File: config.mk
export PLATFORM = ihp-sg13g2
export DESIGN_NAME = multicycle_control_unit
export DESIGN_NICKNAME = d
export VERILOG_FILES = /design/src/rtl/multicycle_control_unit.sv
export SDC_FILE = /design/constraint.sdc
export NUM_CORES = 1
export LEC_CHECK = 0
export ABC_AREA = 1
export BUFFER_PORTS_ARGS = -buffer_cell sg13g2_buf_2
export CELL_PAD_IN_SITES_DETAIL_PLACEMENT = 2
export CELL_PAD_IN_SITES_GLOBAL_PLACEMENT = 2
export CORE_MARGIN = 24
export CORE_UTILIZATION = 34
export CTS_BUF_LIST = sg13g2_buf_4 sg13g2_buf_8
export CTS_CLUSTER_DIAMETER = 50
export DETAILED_ROUTE_END_ITERATION = 12
export PLACE_DENSITY_LB_ADDON = 0.25
export SETUP_SLACK_MARGIN = 0.15
export SLEW_MARGIN = 0
export SYNTH_ARGS = -nofsm -noshare
export SYNTH_HDL_FRONTEND = slang
export SYNTH_SLANG_ARGS = --single-unit
File: constraint.sdc
create_clock -name CLK -period 3.41 [get_ports CLK]
set_clock_uncertainty 0.15 [all_clocks]
set_input_delay 0.341 -clock CLK [delete_from_list [all_inputs] [get_ports CLK]]
set_output_delay 0.341 -clock CLK [all_outputs]
set_load 0.02 [all_outputs]
File: src/rtl/multicycle_control_unit.sv
// Multi-cycle sequencer: FETCH/DECODE/EXEC/MEM/WB with memory ready waits.
// Optional memory-wait watchdog enabled by defining MCU_WATCHDOG_EN.
module multicycle_control_unit #(
  parameter int unsigned WDOG_CYCLES = 255
) (
  input  logic        CLK,
  input  logic        RESET,
  input  logic [4:0]  opcode,
  input  logic        branch_taken,
  input  logic        imem_ready,
  input  logic        dmem_ready,
  output logic        imem_req,
  output logic        ir_load,
  output logic        pc_write,
  output logic        pc_src,
  output logic        offset_sel,
  output logic [3:0]  alu_op,
  output logic        alu_src_imm,
  output logic        reg_write,
  output logic [1:0]  wb_sel,
  output logic        dm_read,
  output logic        dm_write,
  output logic        halted,
  output logic        wdog_err,
  output logic [31:0] instr_count
);

  typedef enum logic [2:0] {
    S_FETCH,
    S_DECODE,
    S_EXEC,
    S_MEM,
    S_WB,
    S_HALT
  } state_e;

  localparam logic [4:0] OP_AR = 5'b00000;
  localparam logic [4:0] OP_T  = 5'b00001;
  localparam logic [4:0] OP_I  = 5'b00010;
  localparam logic [4:0] OP_J  = 5'b00011;
  localparam logic [4:0] OP_M  = 5'b00100;
  localparam logic [4:0] OP_L1 = 5'b00101;
  localparam logic [4:0] OP_L2 = 5'b00110;
  localparam logic [4:0] OP_Q  = 5'b00111;

  state_e      state_q, state_d;
  logic [4:0]  op_q, op_d;
  logic [31:0] cnt_q, cnt_d;
  logic        run;
  logic        st_fetch, st_exec, st_mem, st_wb;
  logic        is_j, is_m, is_l1, is_l2;
  logic        legal;
  logic        wd_trip;

  assign run      = ~RESET;
  assign st_fetch = (state_q == S_FETCH);
  assign st_exec  = (state_q == S_EXEC);
  assign st_mem   = (state_q == S_MEM);
  assign st_wb    = (state_q == S_WB);

  assign is_j  = (op_q == OP_J);
  assign is_m  = (op_q == OP_M);
  assign is_l1 = (op_q == OP_L1);
  assign is_l2 = (op_q == OP_L2);
  // Only the low eight opcodes form real classes; HLT and the rest halt
  assign legal = (op_q[4:3] == 2'b00);

  // Strobes decode from state and latched opcode; RESET silences them
  assign imem_req   = run & st_fetch;
  assign ir_load    = run & st_fetch & imem_ready;
  assign pc_write   = run & ((st_exec & (is_j | is_m))
                    | (st_mem & is_l2 & dmem_ready)
                    | st_wb);
  assign pc_src     = run & st_exec & (is_j | (is_m & branch_taken));
  assign offset_sel = run & st_exec & is_m;
  assign reg_write  = run & st_wb;
  assign dm_read    = run & st_mem & is_l1;
  assign dm_write   = run & st_mem & is_l2;
  assign halted     = (state_q == S_HALT);
  assign instr_count = cnt_q;

  // Per-class ALU and write-back selects from the latched opcode
  always_comb begin
    alu_op      = 4'b0000;
    alu_src_imm = 1'b0;
    wb_sel      = 2'b00;
    case (op_q)
      OP_AR: alu_op = 4'b0000;
      OP_T: begin
        alu_op = 4'b0001;
        wb_sel = 2'b10;
      end
      OP_I: begin
        alu_op      = 4'b0010;
        alu_src_imm = 1'b1;
      end
      OP_J: alu_op = 4'b0011;
      OP_M: alu_op = 4'b0100;
      OP_L1: begin
        alu_op      = 4'b0101;
        alu_src_imm = 1'b1;
        wb_sel      = 2'b01;
      end
      OP_L2: begin
        alu_op      = 4'b0110;
        alu_src_imm = 1'b1;
      end
      OP_Q: begin
        alu_op = 4'b0111;
        wb_sel = 2'b11;
      end
      default: alu_op = 4'b0000;
    endcase
  end

  // Sequencer next-state: waits in FETCH/MEM, HALT absorbs
  always_comb begin
    state_d = state_q;
    unique case (state_q)
      S_FETCH:  if (imem_ready) state_d = S_DECODE;
      S_DECODE: state_d = legal ? S_EXEC : S_HALT;
      S_EXEC: begin
        if (is_j | is_m)        state_d = S_FETCH;
        else if (is_l1 | is_l2) state_d = S_MEM;
        else                    state_d = S_WB;
      end
      S_MEM:    if (dmem_ready) state_d = is_l1 ? S_WB : S_FETCH;
      S_WB:     state_d = S_FETCH;
      S_HALT:   state_d = S_HALT;
      default:  state_d = S_FETCH;
    endcase
    if (wd_trip) state_d = S_HALT;
  end

  assign op_d  = ir_load ? opcode : op_q;
  assign cnt_d = cnt_q + {31'b0, pc_write};

  // State, opcode latch and retire counter
  always_ff @(posedge CLK) begin
    if (RESET) begin
      state_q <= S_FETCH;
      op_q    <= 5'b00000;
      cnt_q   <= 32'd0;
    end else begin
      state_q <= state_d;
      op_q    <= op_d;
      cnt_q   <= cnt_d;
    end
  end

`ifdef MCU_WATCHDOG_EN
  localparam int unsigned WW =
    ($clog2(WDOG_CYCLES + 1) > 8) ? $clog2(WDOG_CYCLES + 1) : 8;

  logic [WW-1:0] wcnt_q, wcnt_d;
  logic          werr_q;
  logic          wait_st, wait_rdy;

  assign wait_st  = st_fetch | st_mem;
  assign wait_rdy = st_fetch ? imem_ready : dmem_ready;
  assign wd_trip  = wait_st & ~wait_rdy
                  & (wcnt_q == WW'(WDOG_CYCLES - 1));
  assign wcnt_d   = (wait_st & ~wait_rdy) ? wcnt_q + 1'b1 : '0;
  assign wdog_err = werr_q;

  // Wait-cycle counter and sticky timeout flag
  always_ff @(posedge CLK) begin
    if (RESET) begin
      wcnt_q <= '0;
      werr_q <= 1'b0;
    end else begin
      wcnt_q <= wcnt_d;
      werr_q <= werr_q | wd_trip;
    end
  end
`else
  assign wd_trip  = 1'b0;
  assign wdog_err = 1'b0;
`endif

endmodule

; ---- Yosys cells after proc, flatten, opt, wreduce, memory -nomap -nowiden
; Index checks and enable logic that the tools add are counted.
[op_classes]
bitwise_logic = 20
eq_ne = 14
addsub = 1
reduce_logical = 4
muxes = 10
[ops]
columns = operator, n
row1 = adder 32 x 1 -> 32 bit, 1
row2 = case mux 3 bit (7 select lines), 1
row3 = == test 5 x 3 -> 1 bit (second input constant), 4
row4 = two-way mux 3 bit, 6
row5 = case mux 3 bit (5 select lines), 1
row6 = bitwise AND 1 bit, 14
row7 = == test 5 x 2 -> 1 bit (second input constant), 2
row8 = == test 3 x 2 -> 1 bit (second input constant), 2
row9 = == test 3 bit (second input constant), 2
row10 = case mux 2 bit (3 select lines), 1
row11 = == test 5 x 1 -> 1 bit (second input constant), 1
row12 = OR 1 bit, 5
row13 = inequality test 2 bit (second input constant), 2
row14 = == test 3 x 1 -> 1 bit (second input constant), 1
row15 = zero test 3 bit, 1
row16 = OR reduction 3 bit, 1
row17 = zero test 2 bit, 1
row18 = AND reduction 2 bit, 1
row19 = two-way mux 1 bit, 1
row20 = NOT 1 bit, 1
[totals]
reg_bits = 40
wordCells = 52
out_inout_bits = 49

; ---- Longest topological paths before layout
; Gate-level depths: netlist of the first run.
[logic_depth]
ltp_word = 7
depth_mapped = 19
mapped_depth_nobuf = 19

; ---- Worst setup path before layout of the first run
; No wires, ideal clock.
[synth_timing]
path_kind = input to register
from = input port RESET
to = register cnt_q[31] (netlist: instr_count[31])
path_stages = 18
t_required_ps = 3140
arrival_time_ps = 2480
slack_ps = 660
n_path_buf = 1
cell_sequence = buf_4 -> inv_2 -> nor2b_2 -> nand3_1 -> nand2_1 -> nor2_2 -> nor3_2 -> nand4_1 -> nor3_2 -> nand4_1 -> nor3_2 -> nand4_1 -> nor3_2 -> nand4_1 -> nor3_2 -> nand3_1 -> nand2b_1 -> nor2b_2
[synth_via]
elab_chain_len = 3
[synth_rtl]
columns = element, line
row1 = "start, declared", 7  ; input logic RESET,
row2 = NOT 1 bit, 55  ; assign run = ~RESET;
row3 = bitwise AND 1 bit, 71  ; assign pc_write = run & ((st_exec & (is_j | is_m))
row4 = adder 32 x 1 -> 32 bit, 136  ; assign cnt_d = cnt_q + {31'b0, pc_write};
row5 = "end signal, assigned", 147  ; cnt_q <= cnt_d;
row6 = "end, declared", 48  ; logic [31:0] cnt_q, cnt_d;
; Several ways; a longest one is shown, not always the timed one.
; A chain may end at the register's enable or synchronous reset.

; ---- Final worst setup path of the first run
[layout_timing]
from = register op_q[3]
to = register cnt_q[31] (netlist: instr_count[31])
[layout_via]
elab_chain_len = 7
[layout_rtl]
columns = element, line
row1 = "start, declared", 47  ; logic [4:0] op_q, op_d;
row2 = "start signal, assigned", 146  ; op_q <= op_d;
row3 = == test 5 x 2 -> 1 bit (tied with other cells), 61  ; assign is_j = (op_q == OP_J);
row4 = OR 1 bit or bitwise AND 1 bit (tied branches), "71, 72"
row5 = bitwise AND 1 bit (on tied branches), "71, 72"
row6 = OR 1 bit *, 72  ; | (st_mem & is_l2 & dmem_ready)
row7 = OR 1 bit *, 73  ; | st_wb);
row8 = bitwise AND 1 bit *, 71
row9 = adder 32 x 1 -> 32 bit *, 136
; Every way passes the cells marked *; elsewhere a longest branch is shown, timed or not.

==> results of run 1 <==
## worst min path at each step
stage	startpoint	endpoint	cells past startpoint
after floorplan	op_q[2]	op_q[2]	2
after global placement	instr_count[27]	instr_count[27]	2
after detailed placement	instr_count[27]	instr_count[27]	2
after CTS	opcode[3]	op_q[3]	3
after global routing	opcode[3]	op_q[3]	3
final	opcode[3]	op_q[3]	3
## placed cells by master, fill, tap and decap left out, drive strengths merged
cell type / n
dfrbpq: 40
inv: 42
nand2b: 4
nor3: 38
nor2b: 6
tiehi: 40
nand3: 7
nand2: 30
a21oi: 13
o21ai: 9
buf: 88
nand3b: 1
tielo: 2
nor2: 42
and2: 3
nand4: 8
## layout make-up
cell class / count / area [um2] / share of cell area [%]
inverter: 42 / 243 / 5.13
clock buffer: 9 / 131 / 2.76
timing repair buffer: 79 / 682 / 14.4
multi-input combinational: 161 / 1420 / 29.9
sequential: 40 / 1960 / 41.4
tie: 42 / 305 / 6.44
## critical path: cells and delay by family, from the launching register on
kind	cells	cell delay [ns]
AND/OR/NAND/NOR	15	2.22
flip-flops	1	0.21
buffers and inverters	2	0.23
AO/OA/AOI/OAI	1	0.13
## state kept, by name, summed over array words and instances (netlist names)
name	flops
instr_count	32
op_q	5
state_q	3
## report_power, final
group	switching (mW)	internal [mW]	total [mW]
Sequential	0.0138	0.659	0.673
Combinational	0.0737	0.0363	0.110
Clock	0.107	0.0968	0.204
Total	0.194	0.792	0.986
## per-layer routing
| layer | wire length, um | track usage [%] |
|---|---|---|
| Metal2 | 4900 | 13.3 |
| Metal3 | 3760 | 7.61 |
| Metal5 | 0 | 0 |
| Metal4 | 40 | 0 |
## through the flow
| stage | power (mW) | instance area (um2) | utilization, % | hold WS [ns] |
|---|---|---|---|---|
| 2_1_floorplan | 0.750 | 3980 | - | 0.153 |
| 3_5_place_dp | 0.788 | 4480 | 43.8 | 0.150 |
| 3_3_place_gp | 0.786 | 4480 | 43.8 | 0.134 |
| 4_1_cts | 0.993 | 4630 | 45.2 | 0.138 |
| 6_report | 0.986 | 4740 | 46.3 | 0.143 |
| 5_1_grt | 1.03 | 4740 | 46.3 | 0.135 |
## kinds of logic after synthesis
logic type	share of synthesized area (%)
DFF	53.1
and+or+nand+nor	32.8
buffers and inverters	8.16
other	0.393
AOI/OAI and AO/OA	5.56
## repair_timing
item / 4_1_cts / 5_1_grt
setup endpoints to repair: 1 / 6
pin swaps: 2 / 6
gates cloned: 0 / 0
setup buffers: 2 / 14
==> reports/results.ini, run 1 <==
[critical_path]
r2r_slack_ns=0.37
critical-path-slowest-cell=nand4_1
r2r-start=op_q[3]
crit_required_ns=3.37
arrival_ns=3.00
rr_worst_depth=18
crit_type=register to register
cp_slowest_stage_delay_ns=0.23
start_kind=register
path_cells=nor2_2 -> nand4_1 -> a21oi_2 -> nor2_2 -> nor3_2 -> nand4_1 -> nor3_2 -> nand4_1 -> nor3_2 -> nand4_1 -> buf_2 -> nor3_2 -> nand4_1 -> buf_2 -> nor3_2 -> nand3_1 -> nand2b_1 -> nor2b_2
path_max_fanout=6
crit_start=op_q[3]
cp-end-kind=register
critPathCapture=instr_count[31]
rr_endpoint=instr_count[31]

[drt]
ant_nets=0
vias=1864
post_drt_wl_per_cell_um=23.3
via_per_inst=5.00
drt-initial-drc-count=79
drt_first_pass_iters=4
drc_errors=0
routed_wl_um=8700

[cts]
clkLatencyLatePin_ns=0.23
clock_tree.buffer_depth=2
cts_root_buf=buf_4
cts-resized-gates=0
numCtsBuffers=9
cts_max_level=3
cts.clk_slew.worst_paths_ns=0.04
hold_buffers=0
cts.sinks=40
cts_tree=done

[die]
die_x_um=152
core_mm2=0.0102
ios=59
die_area_mm2=0.0232
tapcell.inserted=0
die_h_um=152
placementRows=26
start_util_pct=36.1

[place]
dp_cells=348
pre_cts_ws_ns=0.143
gp_congestion=0.500
hpwl_um=7010
io_buffer_count=56

[synthesis]
ys_seq_area_share_pct=53.1
syn_avg_cell_area_um2=14.6
ys_ff_latch=40
ys_types=24
yosysTopAreaCell=dfrbpq_1
synth_top_flop_cell=dfrbpq_1
synth_common_cells=dfrbpq_1 (40), nor2_1 (39), inv_1 (38)
synth_top_area_share_pct=53.1
yosysWarnings=1
synthTopCellsByArea=dfrbpq_1 (53%), nor3_1 (8.1%), nor2_1 (7.7%)
synth_cells=252
syn-cell-area_mm2=0.00369
yosys.cell_count.top_type=dfrbpq_1

[timing]
fmax_mhz=329
hold_viol_final=0
tns_ns=0
layout_min_cycle_time_ns=3.04
relSlewSlack_pct=91.3
drv_fanout=0
finalSetupViolCount=0
final-max-slew-violation-count=0
grt_setup_unrepaired=false
tightest_slew_ns=0.219
setup_slack_ns=0.369
finalCritPeriodShare_pct=89.2

[global_routing]
grt_max_degree=9
antenna_found_initial=0
grt_usage_pct=5.05
grt_pass1_vias=2033
gr-total-overflow=0
grt_pass1_wl_um=13200

[finish]
fill_cells=720
final_cells=373
layout-drive-gt1-share_pct=23.1
area_growth_pct=28.3
diodes=0
fin_nets=385

[flow_run]
drv_cap=0

[power]
ir_worst_vdd_uv=2280
powerDensity_mw_per_mm2=208
leakagePower_nw=348

[status]
status=completed

[hold_path]
hp-class=input pin to register

No activity file was read; power rests on OpenSTA's default activity.
==> run 2, diff against run 1 <==
--- a/config.mk
+++ b/config.mk
@@ -9,7 +9,7 @@
 export BUFFER_PORTS_ARGS = -buffer_cell sg13g2_buf_2
 export CELL_PAD_IN_SITES_DETAIL_PLACEMENT = 2
 export CELL_PAD_IN_SITES_GLOBAL_PLACEMENT = 2
-export CORE_MARGIN = 24
+export CORE_MARGIN = 20
 export CORE_UTILIZATION = 34
 export CTS_BUF_LIST = sg13g2_buf_4 sg13g2_buf_8
 export CTS_CLUSTER_DIAMETER = 50
==> reports/results.ini, run 2 (synthesis gave the netlist of run 1 again) <==
[critical_path]
cp_slowest_stage_delay_ns=0.22  ; was 0.23 ns
start_kind=register  ; unchanged
rr_worst_depth=19  ; was 18
cp-end-kind=register  ; unchanged
arrival_ns=3.05  ; was 3.00 ns
r2r_slack_ns=0.32  ; was 0.37 ns
path_max_fanout=6  ; unchanged
r2r-start=op_q[4]  ; was op_q[3]
critPathTopFamily=simple AND/OR/NAND/NOR gates  ; unchanged
rr_endpoint=instr_count[28]  ; was instr_count[31]
path_cells=nor2_2 -> nand4_1 -> a21oi_2 -> nor2_2 -> nor3_2 -> nand4_1 -> buf_2 -> nor3_2 -> nand4_1 -> nor3_2 -> nand4_1 -> nor3_2 -> nand4_1 -> buf_2 -> nor3_2 -> buf_1 -> nand3b_1 -> nand2_1 -> a21oi_1  ; was nor2_2 -> nand4_1 -> a21oi_2 -> nor2_2 -> nor3_2 -> nand4_1 -> nor3_2 -> nand4_1 -> nor3_2 -> nand4_1 -> buf_2 -> nor3_2 -> nand4_1 -> buf_2 -> nor3_2 -> nand3_1 -> nand2b_1 -> nor2b_2
crit_buf_inv=3  ; was 2
crit_required_ns=3.37  ; about the same
critical-path-slowest-cell=dfrbpq_1  ; was nand4_1
crit_type=register to register  ; unchanged

[die]
tapcell.inserted=0  ; unchanged
die_area_mm2=0.0208  ; was 0.0232 mm2
start_util_pct=36.2  ; was 36.1%
die_x_um=144  ; was 152 um
die_h_um=144  ; was 152 um
core_mm2=0.0102  ; about the same
placementRows=26  ; unchanged
ios=59  ; unchanged

[place]
io_buffer_count=56  ; unchanged
pre_cts_ws_ns=0.0867  ; was 0.143 ns
hpwl_um=7000  ; was 7010 um
gp_congestion=0.514  ; was 0.500
dp_cells=347  ; was 348

[drt]
routed_wl_um=9040  ; was 8700 um
drt-initial-drc-count=73  ; was 79
drt_first_pass_iters=4  ; unchanged
post_drt_wl_per_cell_um=24.2  ; was 23.3 um
via_per_inst=5.05  ; was 5.00
vias=1885  ; was 1,864
drc_errors=0  ; unchanged
ant_nets=0  ; unchanged

[finish]
largest_reg_flops=32  ; unchanged
layout-drive-gt1-share_pct=22.8  ; was 23.1%
area_growth_pct=28.4  ; was 28.3%
final_cells=373  ; unchanged
fin_nets=385  ; unchanged
mostFrequentLayoutCell=buf_2  ; unchanged
mostFrequentLayoutCells=buf_2 (58), dfrbpq_1 (40), tiehi (40)  ; was buf_2 (60), dfrbpq_1 (40), tiehi (40)
diodes=0  ; unchanged

[global_routing]
grt_max_degree=9  ; unchanged
grt_pass1_vias=2022  ; was 2,033
antenna_found_initial=0  ; unchanged
gr-usage-metal3_pct=8.13  ; was 7.61%
grt_pass1_wl_um=13300  ; was 13,200 um
grt_util_metal2_pct=15.9  ; was 13.3%
gr-total-overflow=0  ; unchanged
metal4_usage_pct=0  ; unchanged
busiest_layer=Metal2  ; unchanged
grt_usage_pct=5.76  ; was 5.05%

[timing]
hold_viol_final=0  ; unchanged
finalSetupViolCount=0  ; unchanged
tightest_slew_ns=0.290  ; was 0.219 ns
layout_min_cycle_time_ns=3.09  ; was 3.04 ns
setup_slack_ns=0.321  ; was 0.369 ns
relSlewSlack_pct=88.5  ; was 91.3%
finalCritPeriodShare_pct=90.6  ; was 89.2%
tns_ns=0  ; unchanged
final-max-slew-violation-count=0  ; unchanged
drv_fanout=0  ; unchanged
fmax_mhz=324  ; was 329 MHz
hold_slack_ns=0.148  ; was 0.143 ns
grt_setup_unrepaired=false  ; unchanged

[cts]
numCtsBuffers=9  ; unchanged
clock_tree.buffer_depth=2  ; unchanged
hold_buffers=0  ; unchanged
cts.clk_slew.worst_paths_ns=0.04  ; about the same
cts_root_buf=buf_4  ; unchanged
clkLatencyLatePin_ns=0.23  ; about the same
cts_max_level=3  ; unchanged
cts_tree=done  ; unchanged
cts.sinks=40  ; unchanged

[hold_path]
worstHoldStart=opcode[3]  ; unchanged
hp-class=input pin to register  ; unchanged
holdPathEnd=op_q[3]  ; unchanged
holdPathStages=3  ; unchanged

[status]
status=completed  ; unchanged

[flow_run]
drv_cap=0  ; unchanged

[power]
powerDensity_mw_per_mm2=209  ; was 208 mW/mm2
leakagePower_nw=344  ; was 348 nW
ir_worst_vdd_uv=2110  ; was 2280 uV

[run 2: cell types whose count changed in the layout (fill, tap and decap cells not counted)]
| cell | change |
|---|---|
| nor3_2 | +1 |
| buf_2 | -2 |
| nor3_1 | -1 |
| buf_1 | +2 |
[run 2: worst reg2reg max path, stage delays in order (launching register included)]
cell	delay, ns
dfrbpq_1	0.22
nor2_2	0.10
nand4_1	0.20
a21oi_2	0.13
nor2_2	0.07
nor3_2	0.13
nand4_1	0.15
buf_2	0.12
nor3_2	0.12
nand4_1	0.22
nor3_2	0.18
nand4_1	0.22
nor3_2	0.19
nand4_1	0.14
buf_2	0.11
nor3_2	0.17
buf_1	0.13
nand3b_1	0.11
nand2_1	0.05
a21oi_1	0.04
[run 2: how the worst max path moves through the flow]
stage,to,startpoint,depth (start not counted)
4_1_cts,instr_count[31],state_q[1],18
3_3_place_gp,instr_count[31],RESET,18
3_5_place_dp,instr_count[31],RESET,18
2_1_floorplan,instr_count[31],RESET,18
6_report,instr_count[28],op_q[4],19
5_1_grt,instr_count[28],op_q[4],21
[run 2: area by class of cell]
class / count / area [um2]
Clock buffer: 9 / 131
Timing Repair Buffer: 79 / 679
Inverter: 42 / 243
Sequential cell: 40 / 1960
Tie cell: 42 / 305
Fill cell: 722 / 5450
Multi-Input combinational cell: 161 / 1420
[run 2: where the power goes]
part           internal [mW]  switching (mW)
logic                 0.0367          0.0783
registers              0.659          0.0153
clock network         0.0967           0.104
[run 2: per-layer routing]
metal / routed length (um) / vias to the layer above
Metal2: 5490 / 832
Metal1: - / 1038
Metal3: 3470 / 15
Metal4: 68 / 0
Metal5: 0 / -
[run 2: through the flow]
stage	utilization, %	area [um2]	power [mW]
after floorplan	-	3980	0.750
after global placement	43.9	4470	0.786
after detailed placement	43.9	4470	0.789
after CTS	45.4	4620	0.990
after global routing	46.5	4740	1.03
final	46.5	4740	0.990
[run 2: what timing repair did]
item / in CTS / in global routing
pin swaps: 1 / 9
endpoints found under the setup margin: 1 / 7
resized for setup: 0 / 1
setup buffers: 2 / 15
==> run 3, diff against run 2 <==
--- a/config.mk
+++ b/config.mk
@@ -14,7 +14,7 @@
 export CTS_BUF_LIST = sg13g2_buf_4 sg13g2_buf_8
 export CTS_CLUSTER_DIAMETER = 50
 export DETAILED_ROUTE_END_ITERATION = 12
-export PLACE_DENSITY_LB_ADDON = 0.25
+export PLACE_DENSITY = 0.91
 export SETUP_SLACK_MARGIN = 0.15
 export SLEW_MARGIN = 0
 export SYNTH_ARGS = -nofsm -noshare
==> reports/results.ini, run 3 (synthesis gave the netlist of run 1 again) <==
[timing]
tightest_slew_ns=0.232  ; was 0.290 ns
relSlewSlack_pct=90.7  ; was 88.5%
grt_setup_unrepaired=false  ; unchanged
tns_ns=0  ; unchanged
layout_min_cycle_time_ns=3.05  ; was 3.09 ns
drv_fanout=0  ; unchanged
fmax_mhz=328  ; was 324 MHz
finalSetupViolCount=0  ; unchanged
setup_slack_ns=0.364  ; was 0.321 ns
finalCritPeriodShare_pct=89.3  ; was 90.6%
final-max-slew-violation-count=0  ; unchanged
hold_viol_final=0  ; unchanged

[global_routing]
metal4_usage_pct=0  ; unchanged
grt_pass1_vias=2043  ; was 2,022
gr-usage-metal3_pct=8.11  ; was 8.13%
grt_util_metal2_pct=16.2  ; was 15.9%
grt_max_degree=9  ; unchanged
gr-total-overflow=0  ; unchanged
antenna_found_initial=0  ; unchanged
grt_pass1_wl_um=13700  ; was 13,300 um
busiest_layer=Metal2  ; unchanged
grt_usage_pct=5.82  ; was 5.76%

[critical_path]
arrival_ns=3.00  ; was 3.05 ns
crit_top_cell=nor3_2
path_cells=nor2_2 -> nand2_2 -> nor2_2 -> nand3_1 -> nand2_1 -> nor2_2 -> nor3_2 -> nand4_1 -> nor3_2 -> nand4_1 -> nor3_2 -> nand4_1 -> nor3_2 -> nand4_1 -> buf_4 -> nor3_2 -> buf_1 -> nand3b_1 -> nand2_1 -> a21oi_1  ; was nor2_2 -> nand4_1 -> a21oi_2 -> nor2_2 -> nor3_2 -> nand4_1 -> buf_2 -> nor3_2 -> nand4_1 -> nor3_2 -> nand4_1 -> nor3_2 -> nand4_1 -> buf_2 -> nor3_2 -> buf_1 -> nand3b_1 -> nand2_1 -> a21oi_1
critical-path-slowest-cell=nand4_1  ; was dfrbpq_1
cp_slowest_stage_delay_ns=0.25  ; was 0.22 ns
crit_type=register to register  ; unchanged
r2r_slack_ns=0.36  ; was 0.32 ns
crit_required_ns=3.37  ; about the same
start_kind=register  ; unchanged
cp-end-kind=register  ; unchanged
path_max_fanout=4  ; was 6

[cts]
numCtsBuffers=9  ; unchanged
cts-resized-gates=0  ; unchanged
cts_tree=done  ; unchanged
cts.sinks=40  ; unchanged
cts_root_buf=buf_4  ; unchanged
cts_max_level=3  ; unchanged
clock_tree.buffer_depth=2  ; unchanged
clkLatencyLatePin_ns=0.23  ; about the same
hold_buffers=0  ; unchanged
cts.clk_slew.worst_paths_ns=0.05  ; was 0.04 ns

[drt]
routed_wl_um=8860  ; was 9040 um
drt-initial-drc-count=76  ; was 73
post_drt_wl_per_cell_um=23.8  ; was 24.2 um
via_per_inst=5.06  ; was 5.05
drt_first_pass_iters=4  ; unchanged
drc_errors=0  ; unchanged
vias=1882  ; was 1,885
ant_nets=0  ; unchanged

[finish]
mostFrequentLayoutCells=buf_2 (58), dfrbpq_1 (40), tiehi (40)  ; unchanged
multi_input_area_mm2=0.00142  ; about the same
largest_reg_flops=32  ; unchanged
seq_area_mm2=0.00196  ; unchanged
mostFrequentLayoutCell=buf_2  ; unchanged
postLayoutCellArea_mm2=0.00473  ; was 0.00474 mm2
fill_cells=722  ; unchanged
layout-drive-gt1-share_pct=22.8  ; about the same
fin_nets=384  ; was 385
area_growth_pct=28.2  ; was 28.4%
fin_util_pct=46.4  ; was 46.5%
final_cells=372  ; was 373
diodes=0  ; unchanged

[place]
dp_cells=347  ; unchanged
placed_area_mm2=0.00447  ; unchanged
gp_congestion=0.503  ; was 0.514
pre_cts_ws_ns=0.0103  ; was 0.0867 ns
io_buffer_count=56  ; unchanged
hpwl_um=7070  ; was 7000 um

[status]
status=completed  ; unchanged

[power]
leakagePower_nw=347  ; was 344 nW
powerDensity_mw_per_mm2=208  ; was 209 mW/mm2
ir_worst_vdd_uv=1800  ; was 2110 uV

[die]
die_h_um=144  ; unchanged
core_mm2=0.0102  ; unchanged
start_util_pct=36.2  ; unchanged
die_area_mm2=0.0208  ; unchanged
die_x_um=144  ; unchanged
placementRows=26  ; unchanged
tapcell.inserted=0  ; unchanged
ios=59  ; unchanged

[flow_run]
drv_cap=0  ; unchanged

[hold_path]
hp-class=input pin to register  ; unchanged

==> run 3: worst paths after layout <==
check | start | to | cells past startpoint
worst max register to register | op_q[4] | instr_count[28] | 20
worst max-delay path | op_q[4] | instr_count[28] | 20
worst min register to register | instr_count[27] | instr_count[27] | 2
worst min-delay path | opcode[4] | op_q[4] | 3
==> run 3: area by class of cell <==
class                      count  area share (%)
clock buffer                   9            2.76
inverter                      42            5.14
multi-input combinational    161            29.9
sequential                    40            41.4
tie                           42            6.44
timing repair buffer          78            14.3
==> run 3: critical path: cells and delay by family, from the launching register on <==
kind,cells,cell delay [ns]
AND/OR/NAND/NOR,17,2.25
buffers and inverters,2,0.26
flip-flops,1,0.22
AO/OA/AOI/OAI,1,0.04
==> run 3: timing repair <==
action                                  4_1_cts  5_1_grt
setup buffers                                 3       13
pin swaps                                     2        9
endpoints found under the setup margin        1       11
==> run 3: per-layer routing <==
layer,wire length (um),up-vias
Metal5,0,-
Metal4,17,0
Metal3,3350,3
Metal2,5500,844
Metal1,-,1035
==> run 3: power by group <==
part | internal, mW | switching (mW) | total, mW
Sequential | 0.659 | 0.0138 | 0.673
Clock | 0.0967 | 0.106 | 0.203
Combinational | 0.0348 | 0.0750 | 0.110
Total | 0.790 | 0.195 | 0.985
==> run 3: through the flow <==
stage	hold WS, ns	total power, mW
after floorplan	0.153	0.750
after global placement	0.138	0.786
after detailed placement	0.146	0.789
after CTS	0.138	0.990
after global routing	0.137	1.02
final	0.146	0.985
